**src/rtl/mem_sig_pkg.sv**
```systemverilog
// Shared types and default address map for the data-memory signature monitor.
// Holds monitor states, stop reasons and a default-width dump record builder.
package mem_sig_pkg;

    typedef enum logic [1:0] {
        RUN   = 2'd0,
        DRAIN = 2'd1,
        DONE  = 2'd2
    } mon_state_e;

    typedef enum logic [1:0] {
        REASON_NONE   = 2'd0,
        REASON_STOP   = 2'd1,
        REASON_SIMLEN = 2'd2,
        REASON_TRAP   = 2'd3
    } stop_reason_e;

    localparam logic [63:0] DEF_STOP_ADDR = 64'h0;
    localparam logic [63:0] DEF_TRAP_ADDR = 64'h8;
    localparam logic [63:0] DEF_CH_BASE   = 64'h10;
    localparam int          CH_STRIDE     = 8;

    localparam int DEF_CH_W   = 1;
    localparam int DEF_CNT_W  = 32;
    localparam int DEF_DATA_W = 64;

    // Record layout for the default configuration (2 channels, 32-bit index, 64-bit data).
    typedef struct packed {
        logic [DEF_CH_W-1:0]   ch;
        logic [DEF_CNT_W-1:0]  idx;
        logic [DEF_DATA_W-1:0] data;
    } dump_rec_t;

    function automatic dump_rec_t make_dump_rec(input logic [DEF_CH_W-1:0]   ch,
                                                input logic [DEF_CNT_W-1:0]  idx,
                                                input logic [DEF_DATA_W-1:0] data);
        dump_rec_t r;
        r.ch   = ch;
        r.idx  = idx;
        r.data = data;
        return r;
    endfunction

    function automatic logic [63:0] chan_addr(input logic [63:0] base, input int c);
        return base + 64'(CH_STRIDE * c);
    endfunction

endpackage

```
**src/rtl/mem_sig_monitor_if.sv**
```systemverilog
// Bundle of the snooped memory write port, run-length control and dump-record stream.
// master drives the memory port and consumer ready; slave is the monitor.
interface mem_sig_monitor_if #(
    parameter int ADDR_W = 64,
    parameter int DATA_W = 64,
    parameter int NUM_CH = 2,
    parameter int CNT_W  = 32
);
    localparam int CH_W = (NUM_CH > 1) ? $clog2(NUM_CH) : 1;

    logic              mem_req_i;
    logic              mem_we_i;
    logic [ADDR_W-1:0] mem_addr_i;
    logic [DATA_W-1:0] mem_wdata_i;
    logic [CNT_W-1:0]  simlen_i;
    logic              dump_valid_o;
    logic              dump_ready_i;
    logic [CH_W-1:0]   dump_ch_o;
    logic [CNT_W-1:0]  dump_idx_o;
    logic [DATA_W-1:0] dump_data_o;
    logic              done_o;
    logic [1:0]        stop_reason_o;
    logic [CNT_W-1:0]  cycle_cnt_o;
    logic [CNT_W-1:0]  drop_cnt_o;

    modport master (
        output mem_req_i, mem_we_i, mem_addr_i, mem_wdata_i, simlen_i, dump_ready_i,
        input  dump_valid_o, dump_ch_o, dump_idx_o, dump_data_o,
               done_o, stop_reason_o, cycle_cnt_o, drop_cnt_o
    );

    modport slave (
        input  mem_req_i, mem_we_i, mem_addr_i, mem_wdata_i, simlen_i, dump_ready_i,
        output dump_valid_o, dump_ch_o, dump_idx_o, dump_data_o,
               done_o, stop_reason_o, cycle_cnt_o, drop_cnt_o
    );

endinterface

```
**src/rtl/mem_sig_fifo.sv**
```systemverilog
// Synchronous FIFO; head visible the cycle after push, pop_dat reads 0 when empty.
// A push while full is accepted only with a concurrent pop, otherwise ignored (caller counts it).
module mem_sig_fifo #(
    parameter int W     = 8,
    parameter int DEPTH = 8
) (
    input  logic         clk,
    input  logic         rst,
    input  logic         push,
    input  logic [W-1:0] push_dat,
    input  logic         pop,
    output logic [W-1:0] pop_dat,
    output logic         full,
    output logic         empty
);
    localparam int AW = $clog2(DEPTH);

    logic [W-1:0] mem [DEPTH];
    logic [AW:0]  wr_ptr;
    logic [AW:0]  rd_ptr;
    logic         do_push;
    logic         do_pop;

    assign empty   = (wr_ptr == rd_ptr);
    assign full    = (wr_ptr[AW] != rd_ptr[AW]) && (wr_ptr[AW-1:0] == rd_ptr[AW-1:0]);
    assign do_pop  = pop && !empty;
    assign do_push = push && (!full || do_pop);
    assign pop_dat = empty ? '0 : mem[rd_ptr[AW-1:0]];

    always_ff @(posedge clk) begin
        if (rst) begin
            wr_ptr <= '0;
            rd_ptr <= '0;
        end else begin
            if (do_push) wr_ptr <= wr_ptr + 1'b1;
            if (do_pop)  rd_ptr <= rd_ptr + 1'b1;
        end
    end

    always_ff @(posedge clk) begin
        if (do_push) mem[wr_ptr[AW-1:0]] <= push_dat;
    end

endmodule

```
**src/rtl/mem_sig_monitor.sv**
```systemverilog
// Snoops data-memory writes for stop/trap/dump signatures; dumps leave one cycle after the write via a ready/valid FIFO.
// Full FIFO drops new records (counted); MEM_SIG_TRAP_STOP_EN makes a trap write start the drain like a stop.
module mem_sig_monitor
    import mem_sig_pkg::*;
#(
    parameter int                ADDR_W     = 64,
    parameter int                DATA_W     = 64,
    parameter int                NUM_CH     = 2,
    parameter logic [ADDR_W-1:0] CH_BASE    = ADDR_W'(DEF_CH_BASE),
    parameter logic [ADDR_W-1:0] STOP_ADDR  = ADDR_W'(DEF_STOP_ADDR),
    parameter logic [ADDR_W-1:0] TRAP_ADDR  = ADDR_W'(DEF_TRAP_ADDR),
    parameter int                STOP_DRAIN = 50,
    parameter int                FIFO_DEPTH = 8,
    parameter int                CNT_W      = 32
) (
    input  logic clk_i,
    input  logic rst_i,
    mem_sig_monitor_if.slave bus
);
    localparam int CH_W = (NUM_CH > 1) ? $clog2(NUM_CH) : 1;

`ifdef MEM_SIG_TRAP_STOP_EN
    localparam bit TRAP_STOP_EN = 1'b1;
`else
    localparam bit TRAP_STOP_EN = 1'b0;
`endif

    typedef struct packed {
        logic [CH_W-1:0]   ch;
        logic [CNT_W-1:0]  idx;
        logic [DATA_W-1:0] data;
    } rec_t;

    mon_state_e   state, state_nxt;
    stop_reason_e reason, reason_nxt;
    logic [CNT_W-1:0] drain_cnt, drain_nxt;
    logic [CNT_W-1:0] cycle_cnt;
    logic [CNT_W-1:0] drop_cnt;
    logic [CNT_W-1:0] idx_q [NUM_CH];

    logic            wr;
    logic            stop_hit;
    logic            trap_hit;
    logic            simlen_hit;
    logic            ch_hit;
    logic [CH_W-1:0] ch_sel;
    logic            push_req;
    logic            pop;
    logic            drop;
    logic            fifo_full;
    logic            fifo_empty;
    rec_t            push_rec;
    rec_t            head_rec;

    assign wr         = bus.mem_req_i && bus.mem_we_i;
    assign stop_hit   = wr && (bus.mem_addr_i == STOP_ADDR);
    assign trap_hit   = TRAP_STOP_EN && wr && (bus.mem_addr_i == TRAP_ADDR);
    assign simlen_hit = (state != DONE) && (bus.simlen_i != '0) &&
                        (cycle_cnt == bus.simlen_i - CNT_W'(1));

    // The drain is counted so that DONE is entered STOP_DRAIN+1 cycles after the stop write.
    always_comb begin
        state_nxt  = state;
        drain_nxt  = drain_cnt;
        reason_nxt = reason;
        case (state)
            RUN: begin
                if (simlen_hit) begin
                    state_nxt  = DONE;
                    reason_nxt = REASON_SIMLEN;
                end else if (stop_hit || trap_hit) begin
                    reason_nxt = stop_hit ? REASON_STOP : REASON_TRAP;
                    drain_nxt  = CNT_W'(STOP_DRAIN);
                    state_nxt  = (STOP_DRAIN == 0) ? DONE : DRAIN;
                end
            end
            DRAIN: begin
                if (simlen_hit) begin
                    state_nxt  = DONE;
                    reason_nxt = REASON_SIMLEN;
                end else if (drain_cnt <= CNT_W'(1)) begin
                    state_nxt = DONE;
                    drain_nxt = '0;
                end else begin
                    drain_nxt = drain_cnt - CNT_W'(1);
                end
            end
            default: begin
                state_nxt = DONE;
            end
        endcase
    end

    always_ff @(posedge clk_i) begin
        if (rst_i) begin
            state     <= RUN;
            reason    <= REASON_NONE;
            drain_cnt <= '0;
            cycle_cnt <= '0;
        end else begin
            state     <= state_nxt;
            reason    <= reason_nxt;
            drain_cnt <= drain_nxt;
            if (state != DONE) cycle_cnt <= cycle_cnt + CNT_W'(1);
        end
    end

    always_comb begin
        ch_hit = 1'b0;
        ch_sel = '0;
        for (int c = 0; c < NUM_CH; c++) begin
            if (bus.mem_addr_i == CH_BASE + ADDR_W'(CH_STRIDE * c)) begin
                ch_hit = 1'b1;
                ch_sel = CH_W'(c);
            end
        end
    end

    assign push_req      = wr && ch_hit && (state == RUN);
    assign push_rec.ch   = ch_sel;
    assign push_rec.idx  = idx_q[ch_sel];
    assign push_rec.data = bus.mem_wdata_i;

    // The index advances on every captured dump, whether or not the FIFO had room.
    always_ff @(posedge clk_i) begin
        if (rst_i) begin
            for (int c = 0; c < NUM_CH; c++) idx_q[c] <= '0;
        end else if (push_req) begin
            idx_q[ch_sel] <= idx_q[ch_sel] + CNT_W'(1);
        end
    end

    assign pop  = bus.dump_ready_i && !fifo_empty;
    assign drop = push_req && fifo_full && !pop;

    always_ff @(posedge clk_i) begin
        if (rst_i) begin
            drop_cnt <= '0;
        end else if (drop && (drop_cnt != '1)) begin
            drop_cnt <= drop_cnt + CNT_W'(1);
        end
    end

    mem_sig_fifo #(
        .W     ($bits(rec_t)),
        .DEPTH (FIFO_DEPTH)
    ) u_fifo (
        .clk      (clk_i),
        .rst      (rst_i),
        .push     (push_req),
        .push_dat (push_rec),
        .pop      (pop),
        .pop_dat  (head_rec),
        .full     (fifo_full),
        .empty    (fifo_empty)
    );

    assign bus.dump_valid_o  = !fifo_empty;
    assign bus.dump_ch_o     = head_rec.ch;
    assign bus.dump_idx_o    = head_rec.idx;
    assign bus.dump_data_o   = head_rec.data;
    assign bus.done_o        = (state == DONE);
    assign bus.stop_reason_o = reason;
    assign bus.cycle_cnt_o   = cycle_cnt;
    assign bus.drop_cnt_o    = drop_cnt;

endmodule

```
**src/flat_wrapper.sv**
```systemverilog
// flat-port wrapper written by rule: the top's interface ports become plain ports
module mem_sig_monitor_flat import mem_sig_pkg::*;
#(
    parameter int                ADDR_W     = 64,
    parameter int                DATA_W     = 64,
    parameter int                NUM_CH     = 2,
    parameter logic [ADDR_W-1:0] CH_BASE    = ADDR_W'(DEF_CH_BASE),
    parameter logic [ADDR_W-1:0] STOP_ADDR  = ADDR_W'(DEF_STOP_ADDR),
    parameter logic [ADDR_W-1:0] TRAP_ADDR  = ADDR_W'(DEF_TRAP_ADDR),
    parameter int                STOP_DRAIN = 50,
    parameter int                FIFO_DEPTH = 8,
    parameter int                CNT_W      = 32
)
  (clk_i, rst_i, bus_mem_req_i, bus_mem_we_i, bus_mem_addr_i, bus_mem_wdata_i, bus_simlen_i, bus_dump_ready_i, bus_dump_valid_o, bus_dump_ch_o, bus_dump_idx_o, bus_dump_data_o, bus_done_o, bus_stop_reason_o, bus_cycle_cnt_o, bus_drop_cnt_o);
  mem_sig_monitor_if #(.ADDR_W(ADDR_W), .DATA_W(DATA_W), .NUM_CH(NUM_CH), .CNT_W(CNT_W)) bus_i ();
  input  logic clk_i;
  input  logic rst_i;
  input wire logic [$bits(bus_i.mem_req_i)-1:0] bus_mem_req_i;
  input wire logic [$bits(bus_i.mem_we_i)-1:0] bus_mem_we_i;
  input wire logic [$bits(bus_i.mem_addr_i)-1:0] bus_mem_addr_i;
  input wire logic [$bits(bus_i.mem_wdata_i)-1:0] bus_mem_wdata_i;
  input wire logic [$bits(bus_i.simlen_i)-1:0] bus_simlen_i;
  input wire logic [$bits(bus_i.dump_ready_i)-1:0] bus_dump_ready_i;
  output wire logic [$bits(bus_i.dump_valid_o)-1:0] bus_dump_valid_o;
  output wire logic [$bits(bus_i.dump_ch_o)-1:0] bus_dump_ch_o;
  output wire logic [$bits(bus_i.dump_idx_o)-1:0] bus_dump_idx_o;
  output wire logic [$bits(bus_i.dump_data_o)-1:0] bus_dump_data_o;
  output wire logic [$bits(bus_i.done_o)-1:0] bus_done_o;
  output wire logic [$bits(bus_i.stop_reason_o)-1:0] bus_stop_reason_o;
  output wire logic [$bits(bus_i.cycle_cnt_o)-1:0] bus_cycle_cnt_o;
  output wire logic [$bits(bus_i.drop_cnt_o)-1:0] bus_drop_cnt_o;
  assign bus_i.mem_req_i = bus_mem_req_i;
  assign bus_i.mem_we_i = bus_mem_we_i;
  assign bus_i.mem_addr_i = bus_mem_addr_i;
  assign bus_i.mem_wdata_i = bus_mem_wdata_i;
  assign bus_i.simlen_i = bus_simlen_i;
  assign bus_i.dump_ready_i = bus_dump_ready_i;
  assign bus_dump_valid_o = bus_i.dump_valid_o;
  assign bus_dump_ch_o = bus_i.dump_ch_o;
  assign bus_dump_idx_o = bus_i.dump_idx_o;
  assign bus_dump_data_o = bus_i.dump_data_o;
  assign bus_done_o = bus_i.done_o;
  assign bus_stop_reason_o = bus_i.stop_reason_o;
  assign bus_cycle_cnt_o = bus_i.cycle_cnt_o;
  assign bus_drop_cnt_o = bus_i.drop_cnt_o;
  mem_sig_monitor #(.ADDR_W(ADDR_W), .DATA_W(DATA_W), .NUM_CH(NUM_CH), .CH_BASE(CH_BASE), .STOP_ADDR(STOP_ADDR), .TRAP_ADDR(TRAP_ADDR), .STOP_DRAIN(STOP_DRAIN), .FIFO_DEPTH(FIFO_DEPTH), .CNT_W(CNT_W)) u_core (.clk_i(clk_i), .rst_i(rst_i), .bus(bus_i));
endmodule
```
**config.mk**
```make
export PLATFORM = ihp-sg13g2
export DESIGN_NAME = mem_sig_monitor_flat
export DESIGN_NICKNAME = d
export VERILOG_FILES = /design/src/rtl/mem_sig_pkg.sv /design/src/rtl/mem_sig_monitor_if.sv /design/src/rtl/mem_sig_fifo.sv /design/src/rtl/mem_sig_monitor.sv /design/src/flat_wrapper.sv
export SDC_FILE = /design/constraint.sdc
export NUM_CORES = 1
export LEC_CHECK = 0
export ABC_AREA = 1
export BUFFER_PORTS_ARGS = -buffer_cell sg13g2_buf_2
export CAP_MARGIN = 20
export CORE_MARGIN = 20
export CORE_UTILIZATION = 60
export DETAILED_ROUTE_END_ITERATION = 8
export PLACE_DENSITY = 0.93
export SLEW_MARGIN = 25
export SYNTH_ARGS = -nofsm -noshare
export SYNTH_HDL_FRONTEND = slang
export SYNTH_SLANG_ARGS = --single-unit
```
**constraint.sdc**
```tcl
create_clock -name clk_i -period 7.6 [get_ports clk_i]
set_clock_uncertainty 0.15 [all_clocks]
set_input_delay 0.76 -clock clk_i [delete_from_list [all_inputs] [get_ports clk_i]]
set_output_delay 0.76 -clock clk_i [all_outputs]
set_load 0.01 [all_outputs]
```
# After elaboration in Yosys (flattened, before gate mapping)
# Memory sizes are Yosys's and may differ from the RTL's. A register that Yosys moved wholly into a read port is not among the register bits.
# Cells that the tools add are included.
dict set report word_totals {
  memories 2
  input_bits 165
  register_bits 108
  out_inout_bits 165
  ramBits 840
}
# memory depth word_bits read_ports rd_ports_with_merged_regs wr line_no
set memory_table {}
lappend memory_table {u_core.u_fifo.mem 8 97 1 1 1 mem_sig_fifo.sv:18} ;# logic [W-1:0] mem [DEPTH];
lappend memory_table {u_core.idx_q 2 32 1 0 2 mem_sig_monitor.sv:39} ;# logic [CNT_W-1:0] idx_q [NUM_CH];
dict set report op_classes {
  n_mux 28
  n_eq_ne 16
  order_cmp 1
  n_reduce_logical 25
  addsub 7
}
# cell count
set op_table {}
lappend op_table {{32-bit two-way mux} 5}
lappend op_table {{64-bit by 5-bit == test with 1-bit output (second input constant)} 2}
lappend op_table {{97-bit two-way mux} 1}
lappend op_table {{32-bit by 1-bit adder with 32-bit output (second input constant)} 3}
lappend op_table {{64-bit logical NOT} 1}
lappend op_table {{32-bit case mux with 2 select lines} 1}
lappend op_table {{32-bit by 1-bit subtractor with 32-bit output (second input constant)} 2}
lappend op_table {{32-bit == test} 1}
lappend op_table {{32-bit by 1-bit <= comparator with 1-bit output (second input constant)} 1}
lappend op_table {{32-bit != test (second input constant)} 1}
lappend op_table {{32-bit nonzero test} 1}
lappend op_table {{32-bit OR reduction} 1}
lappend op_table {{1-bit logical AND} 13}
lappend op_table {{1-bit two-way mux} 12}
lappend op_table {{2-bit two-way mux} 5}
lappend op_table {{4-bit by 1-bit adder with 4-bit output (second input constant)} 2}
lappend op_table {{2-bit case mux with 2 select lines} 2}
lappend op_table {{3-bit two-way mux} 2}
lappend op_table {{2-bit != test (second input constant)} 3}
lappend op_table {{3-bit by 1-bit != test with 1-bit output (second input constant)} 2}
lappend op_table {{4-bit == test} 1}
lappend op_table {{2-bit by 1-bit != test with 1-bit output (second input constant)} 2}
lappend op_table {{4-bit AND reduction} 1}
lappend op_table {{3-bit == test} 1}
lappend op_table {{9 further kinds} 11}

# Logic depth before layout (Yosys ltp)
# Gate-level depths: netlist of run 1.
dict set report logic_depth {
  depth_word 10
  ltp_mapped 30
}

# Hierarchy
# A second synthesis of run 1 with hierarchy kept.
dict set report unflattened {
  cells_unflattened 5661
  area_unflattened_um2 90168.4
}
# mod n_inst cells_each area_each_um2 seq_area_each_um2
set by_module_without_submodules {}
lappend by_module_without_submodules {mem_sig_fifo 1 4315 71964.5 38554.2}
lappend by_module_without_submodules {mem_sig_monitor 1 1346 18203.9 8034.2}

# Worst setup path before layout of run 1
# Ideal clock, no wire load.
dict set report synth_path {
  path_kind {input port to flip-flop}
  from {input port bus_simlen_i[0]}
  to {register u_core.drain_cnt[23]}
  t_required_ns 7.331
  setup_ns 0.119
  path_stages 29
  arrival_ns 3.194
  n_path_buf 7
  setup_slack_ns 4.138
  cell_sequence {nor2_2 nand3_1 buf_4 nor2_2 nand2b_2 nor2_2 nand4_1 buf_4 nor3_2 nand4_1 buf_4 nor3_2 nand4_1 nor3_2 buf_8 nand4_1 nand2_2 nand2_1 nand2_2 nand2_2 nor2_2 nand3_1 buf_8 nand2_2 buf_16 buf_16 nand2_2 nand2_2 nor2_2}
}
dict set report synth_via {
  elab_chain_len 5
  elab_cells_between_ends 8
  classes_between {add/sub (1); eq/ne (3); reduce/logical (4)}
}
# element line_no
set synth_lines {}
lappend synth_lines {{start, declared} flat_wrapper.sv:22} ;# input wire logic [$bits(bus_i.simlen_i)-1:0] bus_simlen_i;
lappend synth_lines {{32-bit by 1-bit subtractor with 32-bit output / 32-bit nonzero test (equally long branches)} {mem_sig_monitor.sv:59, mem_sig_monitor.sv:58}}
lappend synth_lines {{32-bit == test / 1-bit logical AND (equally long branches)} {mem_sig_monitor.sv:59, mem_sig_monitor.sv:58}}
lappend synth_lines {{1-bit logical AND *} mem_sig_monitor.sv:58} ;# assign simlen_hit = (state != DONE) && (bus.simlen_i != '0) &&
lappend synth_lines {{2-bit != test (no source line)} --}
lappend synth_lines {{4-bit AND reduction (no source line) *} --}
lappend synth_lines {{end signal, assigned} mem_sig_monitor.sv:103} ;# drain_cnt <= drain_nxt;
lappend synth_lines {{end, declared} mem_sig_monitor.sv:36} ;# logic [CNT_W-1:0] drain_cnt, drain_nxt;
# Mark *: on every way between the ends. The rest lies on a longest branch, timed or not.
# A chain may end at the register's enable or synchronous reset.

==> results.json, run 1 <==
{
  "min_path_cells": 2,
  "grt_pass1_vias": 42775,
  "run_status": "complete, but fails checks",
  "drt_iter0_drc": 3940,
  "vias_per_cell": 6.385,
  "clock-root-buffer": "buf_16",
  "start_kind": "primary input",
  "netlist_area_um2": 85050,
  "clock_sinks": 951,
  "syn_avg_cell_area_um2": 15.61,
  "slew_violations": 0,
  "end_kind": "register",
  "maxCapViolCount": 0,
  "wl_per_cell_um": 28.04,
  "grt_use_total": 0.1426,
  "place_area_um2": 95250,
  "ys_types": 37,
  "drv_fanout": 1,
  "clock_path_buffers": 4,
  "dp_hpwl_um": 130400,
  "p_clk_frac": 0.412,
  "whs_ns": 0.1364,
  "overflow": 0,
  "pwr-share-comb": 0.030,
  "num_rows": 98,
  "worstPathMaxFanout": 8,
  "crit_type": "in -> reg",
  "mostFrequentLayoutCells": "o21ai_1 (1266), nand2_1 (1033), dfrbpq_1 (951), tiehi (951), buf_1 (552)",
  "powerDensity_nw_per_um2": 118.2,
  "setup_viol": 0,
  "power_frac_seq": 0.558,
  "antenna_cells": 0,
  "num_vias": 44795,
  "min_to": "u_core.u_fifo.mem[5][50]",
  "clk_latency_ns": 0.40,
  "intPower_w": 0.01029,
  "cts_tree": "done",
  "dpl_worst_slack_ns": 2.722,
  "clk_pin_slew_ns": 0.03,
  "setup_ws_ns": 2.691,
  "worstReg2RegEnd": "u_core.idx_q[1][30]",
  "post-route-drc-count": 0,
  "slew_headroom": 0.6625,
  "fmax_ghz": 0.2037,
  "dr.pass1.iters": 5,
  "io_buffers": 329,
  "fin_tns_setup_ns": 0,
  "cp.arrival_ns": 5.02,
  "antenna_found_initial": 0,
  "final_area_um2": 103300,
  "min_period_ns": 4.909,
  "core_area_um2": 139400,
  "cp_data_required_time_ns": 7.71,
  "postRouteWirelength_um": 196700,
  "ant_nets": 0,
  "final_util": 0.7409,
  "n_tap_cell": 0,
  "cts_setup_buffers": 0,
  "r2r-start": "u_core.idx_q[1][0]",
  "worstHoldStart": "u_core.u_fifo.mem[5][50]",
  "final_common_cell": "o21ai_1",
  "hold_viol_final": 0,
  "yosysWarnings": 1,
  "p_switching_w": 0.001913,
  "synthTopCellsByArea": "dfrbpq_1 (55%), o21ai_1 (14%), nand2_1 (8.8%), a21oi_1 (3.8%), buf_1 (3.4%)",
  "peakVddDrop_mv": 3.162,
  "seq_area_frac_synth": 0.5478,
  "drive_gt1_frac": 0.09193,
  "num_io_pins": 330,
  "grt_max_degree": 17,
  "yosysTopAreaCell": "dfrbpq_1",
  "violations": "fanout limit",
  "layout-area-overhead-vs-synth_pct": 21.44,
  "synth_ff_type": "dfrbpq_1",
  "gp_congestion": 0.6149,
  "worst_pin_slew_ns": 0.8463,
  "die_x_um": 416.5,
  "yosysTopAreaCellShare": 0.5478,
  "r2r_setup_slack_ns": 4.01,
  "initial_core_util": 0.6101,
  "switching_share": 0.1567,
  "numCtsBuffers": 168,
  "leakage_nw": 3073,
  "min_period_over_period": 0.6459,
  "ys_seq_elements": 951,
  "hold_class": "reg -> reg",
  "syn_inst": 5447,
  "htreeDepth": 5,
  "nets": 7173,
  "ctsHoldBuffers": 0,
  "die_area_um2": 173500,
  "fp.dieH_um": 416.5,
  "reg2reg_depth": 16,
  "grt_pass1_wl_um": 302300,
  "cts_resized": 0,
  "rsz0062_at_grt": "false"
}
==> final cells by class <==
| cell class | instances | area [um2] |
|---|---|---|
| inverters | 427 | 2346 |
| tie cells | 951 | 6902 |
| fillers | 5232 | 36120 |
| clock buffers | 177 | 8029 |
| multi-input cells | 3627 | 32410 |
| clock inverters | 1 | 5.443 |
| flip-flops and latches | 951 | 46590 |
| repair buffers | 882 | 7000 |
==> stage by stage <==
stage | std cells | power [W]
2_1_floorplan | 6397 | 0.007130
3_3_place_gp | 6838 | 0.007185
3_5_place_dp | 6838 | 0.007200
4_1_cts | 7016 | 0.01216
5_1_grt | 7016 | 0.01241
6_report | 7016 | 0.01221
==> power groups by stage <==
stage / Combinational, W / Sequential [W] / Clock (W)
finish: 0.000368 / 0.00681 / 0.00503
global route: 0.000406 / 0.00681 / 0.00519
CTS: 0.000343 / 0.00681 / 0.00501
detailed placement: 0.000332 / 0.00687 / 0
global placement: 0.000318 / 0.00687 / 0
floorplan: 0.000265 / 0.00687 / 0
==> critical path: stages <==
cell     delay, ns
buf_2         0.06
nor2_1        0.06
nand2_1       0.06
nor2_1        0.07
nand2_1       0.09
nor3_1        0.66
nand3_1       0.25
nand2_1       0.21
nand2_1       0.21
nor3_2        0.16
nand4_1       0.24
nor3_2        0.17
nand4_1       0.27
nor3_2        0.20
nand3_1       0.28
nor3_2        0.31
nand3_1       0.38
nor3_2        0.22
inv_1         0.09
nand2_1       0.06
nand3_1       0.11
nand2_1       0.10
==> synth_stat cells (all sizes together) (10+ instances only) <==
library cell and count:
xor2 10, nand3 39, o21ai 1266, nand2b 106, mux2 97, buf 440, nor2b 73, nand2 1075
a21oi 361, a22oi 98, nand4 26, inv 427, nor2 316, nor3 84, nor4 11, dfrbpq 951
xnor2 51
==> per-layer routing <==
layer | vias to the layer above | GRT usage | routed length (um) | part of all wire
Metal2 | 20669 | 0.3643 | 96440 | 0.49
Metal4 | 55 | 0.01429 | 19270 | 0.098
Metal1 | 20931 | - | - | -
Metal5 | - | 0.00007852 | 228 | 0.0012
Metal3 | 3140 | 0.2082 | 80810 | 0.41
==> state kept, by name (all words and copies together), names as in the netlist, named ones only <==
register and flops:
u_core.u_fifo.mem 776, u_core.idx_q 64, u_core.bus.cycle_cnt_o 32, u_core.bus.drop_cnt_o 32
u_core.drain_cnt 32, u_core.u_fifo.rd_ptr 4, u_core.u_fifo.wr_ptr 4, u_core.bus.stop_reason_o 2
u_core.state 2
==> worst max-delay path by stage <==
| stage | from | to | depth (start not counted) |
|---|---|---|---|
| after floorplan | bus_simlen_i[0] | u_core.drain_cnt[23] | 29 |
| after global placement | bus_mem_addr_i[18] | u_core.idx_q[1][31] | 23 |
| after detailed placement | bus_mem_addr_i[20] | u_core.idx_q[0][31] | 23 |
| after CTS | bus_mem_addr_i[20] | u_core.idx_q[1][30] | 22 |
| after global routing | bus_mem_addr_i[18] | u_core.idx_q[1][30] | 22 |
| final | bus_mem_addr_i[18] | u_core.idx_q[1][30] | 22 |
==> kinds of logic (layout without fill, tap and decap cells) <==
logic type	after synthesis	count (layout)	share of synthesized area
and+or+nand+nor	1742	1742	0.1630
AOI/OAI and AO/OA	1727	1727	0.1870
DFF	951	951	0.5478
buffers and inverters	868	1487	0.07102
muxes	97	97	0.02069
xor gates and xnor gates	61	61	0.01041
other	1	951	0.00008534
No activity file was read; power rests on OpenSTA's default activity.
==> run 2, diff against run 1 <==
- CORE_UTILIZATION: 60 -> 54
- PLACE_DENSITY: 0.93 -> 0.89
- clock period: 7.6 -> 4.45 ns (I/O delays scaled with it)
==> run 2 against run 1 <==
Net effect:
- the flow still finishes with violations (fanout limit)
- first-iteration DRC count fell by 27%
- hold slack got worse by 0.0015 ns
- critical path depth rose by 1
- die area rose by 10%
- register-to-register slack got worse by 2.8 ns
- worst setup slack got worse by 2.3 ns
- sequential power rose by 70%
- critical endpoint is now u_core.idx_q[0][31]
- critical path type unchanged
- routed wire length fell by 7.7%
- design area rose by 0.26%
==> results.json, run 2 (synthesis gave the netlist of run 1 again) <==
{
  "p_clk_frac": 0.411,
  "min_period_over_period": 0.9064,
  "ant_nets": 0,
  "clk_pin_slew_ns": 0.02,
  "power_frac_seq": 0.560,
  "ff_latch_area_um2": 46590,
  "wl_per_cell_um": 25.78,
  "final_util": 0.6644,
  "postRouteWirelength_um": 181700,
  "multi_input_area_um2": 32420,
  "drive_gt1_frac": 0.09452,
  "setup.worst_path.start": "bus_mem_addr_i[43]",
  "grt_use_total": 0.1199,
  "dpl_worst_slack_ns": -0.01005,
  "clock_sinks": 951,
  "total_power_w": 0.02077,
  "dr.pass1.iters": 5,
  "grt_pass1_wl_um": 281400,
  "critPathMaxStageDelay_ns": 0.38,
  "whs_ns": 0.1350,
  "hold_viol_final": 0,
  "setup_viol": 0,
  "io_buffers": 329,
  "num_rows": 104,
  "dp_hpwl_um": 129600,
  "fp.dieH_um": 436.9,
  "die_area_um2": 190800,
  "cp_data_required_time_ns": 4.58,
  "switching_share": 0.1536,
  "grt_max_degree": 17,
  "grt_pass1_vias": 40968,
  "place_area_um2": 95510,
  "cts_tree": "done",
  "maxCapViolCount": 0,
  "rsz0062_at_grt": "false",
  "num_vias": 42232,
  "drt_iter0_drc": 2881,
  "timing.critical_path.mode_cell": "nor3_2",
  "clock_path_buffers": 4,
  "post-route-drc-count": 0,
  "peakVddDrop_mv": 10.45,
  "setup_ws_ns": 0.4164,
  "mostFrequentLayoutCells": "o21ai_1 (1266), nand2_1 (1033), dfrbpq_1 (951), tiehi (951), buf_1 (562)",
  "slew_violations": 0,
  "crit_type": "in -> reg",
  "ctsHoldBuffers": 0,
  "powerDensity_nw_per_um2": 200.6,
  "drv_fanout": 1,
  "die_x_um": 436.9,
  "clock-root-buffer": "buf_16",
  "crit_family": "simple AND/OR/NAND/NOR gates",
  "pwr-share-comb": 0.029,
  "overflow": 0,
  "worstPathMaxFanout": 8,
  "antenna_found_initial": 0,
  "antenna_cells": 0,
  "end_kind": "register",
  "htreeDepth": 5,
  "violations": "fanout limit",
  "slew_headroom": 0.5916,
  "min_period_ns": 4.034,
  "hold_class": "reg -> reg",
  "initial_core_util": 0.5457,
  "start_kind": "primary input",
  "core_area_um2": 155900,
  "p_switching_w": 0.003191,
  "final_common_cell": "o21ai_1",
  "num_io_pins": 330,
  "worst_pin_slew_ns": 1.024,
  "vias_per_cell": 5.994,
  "layout-area-overhead-vs-synth_pct": 21.76,
  "r2r-start": "u_core.idx_q[1][1]",
  "cp.arrival_ns": 4.16,
  "worstHoldStart": "u_core.u_fifo.mem[1][3]",
  "n_tap_cell": 0,
  "nFillCells": 6935,
  "final_area_um2": 103600,
  "fmax_ghz": 0.2479,
  "clk_latency_ns": 0.40,
  "numCtsBuffers": 168,
  "run_status": "complete, but fails checks",
  "intPower_w": 0.01758,
  "leakage_nw": 3998,
  "slowest_stage": "nand3_1",
  "largest_reg_flops": 776,
  "crit_path_cell_trace": "buf_2 -> nor2_1 -> nand2_1 -> nor2_1 -> nand2_1 -> nor3_2 -> nand2_2 -> buf_1 -> nor2b_1 -> a21oi_1 -> inv_1 -> nand4_1 -> nor3_2 -> nand4_1 -> nor3_2 -> nand3_1 -> nor3_2 -> nand3_1 -> nor3_2 -> nand2_2 -> nand2_1 -> nand3_1 -> nand2_1",
  "nets": 7203,
  "cp.buffers_inverters": 3,
  "gp_congestion": 0.6213
}
==> run 2: changes by cell type in the layout (fill, tap and decap cells not counted), sizes merged <==
| cell | previous run | this run |
|---|---|---|
| buf | 1059 | 1089 |
==> run 2: layer usage <==
| layer | GRT usage | wire length, um | vias up |
|---|---|---|---|
| Metal3 | 0.1813 | 76370 | 1852 |
| Metal5 | 0 | 144 | - |
| Metal4 | 0.004998 | 10530 | 44 |
| Metal2 | 0.3058 | 94610 | 19333 |
| Metal1 | - | - | 21003 |
==> run 2: final cells by class <==
class	instances	share of cell area
Sequential cell	951	0.4499
Multi-Input combinational cell	3627	0.3131
Clock buffer	177	0.07753
Timing Repair Buffer	912	0.07015
Tie cell	951	0.06665
Inverter	427	0.02265
Clock inverter	1	0.00005256
==> run 2: power by group through the flow <==
stage          Clock [W]  Sequential [W]  Combinational, W
2_1_floorplan          0          0.0117          0.000452
3_3_place_gp           0          0.0117          0.000548
3_5_place_dp           0          0.0117          0.000568
4_1_cts          0.00854          0.0116          0.000573
5_1_grt          0.00886          0.0116          0.000674
6_report         0.00853          0.0116          0.000604
==> run 2: final timing paths <==
path,slack (ns),depth (start not counted),to
max reg2reg,1.18,16,u_core.idx_q[0][31]
max,0.42,23,u_core.idx_q[0][31]
min,0.13,2,u_core.u_fifo.mem[1][3]
min reg2reg,0.13,2,u_core.u_fifo.mem[1][3]
==> run 2: worst reg2reg max path, delay by kind of cell, from the launching register on <==
family	cells	stage delay, ns
DFF	1	0.18
and+or+nand+nor	16	2.81
==> run 2: repair_timing <==
action | CTS | global route
gates resized for setup | 0 | 1
setup endpoints to repair | 0 | 4
setup buffers | 0 | 0
==> run 2: through the flow <==
step,std cells,TNS [ns]
2_1_floorplan,6397,0
3_3_place_gp,6868,0
3_5_place_dp,6868,-0.01005
4_1_cts,7046,0
5_1_grt,7046,0
6_report,7046,0
==> run 3, diff against run 2 <==
- CORE_UTILIZATION: 54 -> 35
- PLACE_DENSITY: 0.89 -> 0.65
- TNS_END_PERCENT: not set -> 30
==> run 3 against run 2 <==
Net effect:
- clock power hardly changed
- clock-buffer cell count unchanged
- global-route usage shrank 4.5 points
- sequential power hardly changed
- largest cell class unchanged
- worst setup slack gained 0.21 ns
- the run still ends with fanout limit unresolved
- non-clock buffer count increased by 9
- maximum frequency rose by 5.4%
- design area up 0.12%
- combinational power decreased by 3.8%
==> results.json, run 3 (synthesis gave the netlist of run 1 again) <==
{
  "run_status": "complete, but fails checks",
  "violations": "fanout limit",
  "rsz0062_at_grt": "false",
  "grt_max_degree": 17,
  "pwr-share-comb": 0.028,
  "start_kind": "primary input",
  "drt_iter0_drc": 1492,
  "intPower_w": 0.01758,
  "hold_viol_final": 0,
  "mostFrequentLayoutCells": "o21ai_1 (1266), nand2_1 (1033), dfrbpq_1 (951), tiehi (951), buf_1 (562)",
  "io_buffers": 329,
  "ctsHoldBuffers": 0,
  "powerDensity_nw_per_um2": 200.2,
  "fin_tns_setup_ns": 0,
  "p_clk_frac": 0.411,
  "num_io_pins": 330,
  "crit_type": "in -> reg",
  "dp_hpwl_um": 128900,
  "timing.critical_path.mode_cell": "nand2_2",
  "grt_pass1_wl_um": 262700,
  "critPathMaxStageDelay_ns": 0.28,
  "power_frac_seq": 0.561,
  "core_area_um2": 240100,
  "route.metal4.wl_um": 2899,
  "drv_fanout": 1,
  "wl_per_cell_um": 23.95,
  "largest_reg_flops": 776,
  "final_common_cell": "o21ai_1",
  "nets": 7212,
  "postRouteWirelength_um": 169000,
  "end_kind": "register",
  "clk_pin_slew_ns": 0.02,
  "drive_gt1_frac": 0.09554,
  "clock-root-buffer": "buf_16",
  "grt_pass1_vias": 39872,
  "clk_latency_ns": 0.41,
  "post-route-drc-count": 0,
  "maxCapViolCount": 0,
  "vias_per_cell": 5.525,
  "fp.dieH_um": 532.9,
  "num_rows": 129,
  "clock_path_buffers": 4,
  "worstPathMaxFanout": 7,
  "antenna_found_initial": 0,
  "cts_tree": "done",
  "antenna_cells": 0,
  "p_switching_w": 0.003171,
  "min_period_ns": 3.827,
  "ant_nets": 0,
  "grt_use_total": 0.07489,
  "htreeDepth": 5,
  "reg2reg_depth": 25,
  "slew_violations": 0,
  "overflow": 0,
  "min_path_cells": 2,
  "peakVddDrop_mv": 11.93,
  "setup_ws_ns": 0.6234,
  "whs_ns": 0.1293,
  "final_util": 0.4317,
  "gp_congestion": 0.5830,
  "n_tap_cell": 0,
  "wl_metal3_um": 79740,
  "die_x_um": 532.9,
  "die_area_um2": 284000,
  "num_vias": 38977,
  "cp.arrival_ns": 3.97,
  "numCtsBuffers": 168,
  "leakage_nw": 9043,
  "slew_headroom": 0.7116,
  "setup_viol": 0,
  "slowest_stage": "nand4_1",
  "wl_metal2_um": 86280,
  "fmax_ghz": 0.2613,
  "layout-area-overhead-vs-synth_pct": 21.90,
  "cts_setup_buffers": 0,
  "dr.pass1.iters": 5,
  "initial_core_util": 0.3542,
  "min_period_over_period": 0.8599,
  "dpl_worst_slack_ns": 0.1745,
  "clock_sinks": 951,
  "switching_share": 0.1528,
  "cp_data_required_time_ns": 4.59,
  "cts_resized": 0,
  "hold_class": "in -> reg",
  "worst_pin_slew_ns": 0.7231
}
[run 3: cell types whose count changed in the layout (fill, tap and decap cells not counted), sizes merged]
cell and delta:
buf +9
[run 3: path summary, 6_finish.rpt]
path | startpoint | end | slack (ns)
min | rst_i | u_core.bus.cycle_cnt_o[25] | 0.13
min reg2reg | u_core.u_fifo.mem[5][57] | u_core.u_fifo.mem[5][57] | 0.13
max reg2reg | u_core.state[1] | u_core.bus.cycle_cnt_o[31] | 1.27
max | bus_simlen_i[0] | u_core.drain_cnt[14] | 0.62
[run 3: power by group through the flow]
stage | clock network [W] | logic (W) | registers (W)
finish | 0.00854 | 0.000581 | 0.0116
global route | 0.00896 | 0.000667 | 0.0116
CTS | 0.00864 | 0.000570 | 0.0116
detailed placement | 0 | 0.000567 | 0.0117
global placement | 0 | 0.000556 | 0.0117
floorplan | 0 | 0.000452 | 0.0117
[run 3: cell type report]
cell class / instances / area [um2]
Sequential cell: 951 / 46590
Inverter: 427 / 2346
Multi-Input combinational cell: 3627 / 32410
Timing Repair Buffer: 921 / 7394
Tie cell: 951 / 6902
Clock buffer: 177 / 8029
Fill cell: 14548 / 136500
Clock inverter: 1 / 5.443
[run 3: layer usage]
metal | track usage | share of wire | vias up
Metal5 | 0 | 0.00032 | -
Metal4 | 0.0003315 | 0.017 | 4
Metal3 | 0.1315 | 0.47 | 556
Metal2 | 0.1709 | 0.51 | 17417
Metal1 | - | - | 21000
[run 3: critical path, delay by kind of cell]
kind,cells,cell delay (ns)
buf+inv,3,0.43
simple gates,22,3.10
[run 3: through the flow]
stage	total power (W)	instance area, um2	cells
final	0.02076	103700	7055
after global routing	0.02126	103700	7055
after CTS	0.02084	103700	7055
after detailed placement	0.01230	95640	6877
after global placement	0.01228	95640	6877
after floorplan	0.01218	91940	6397
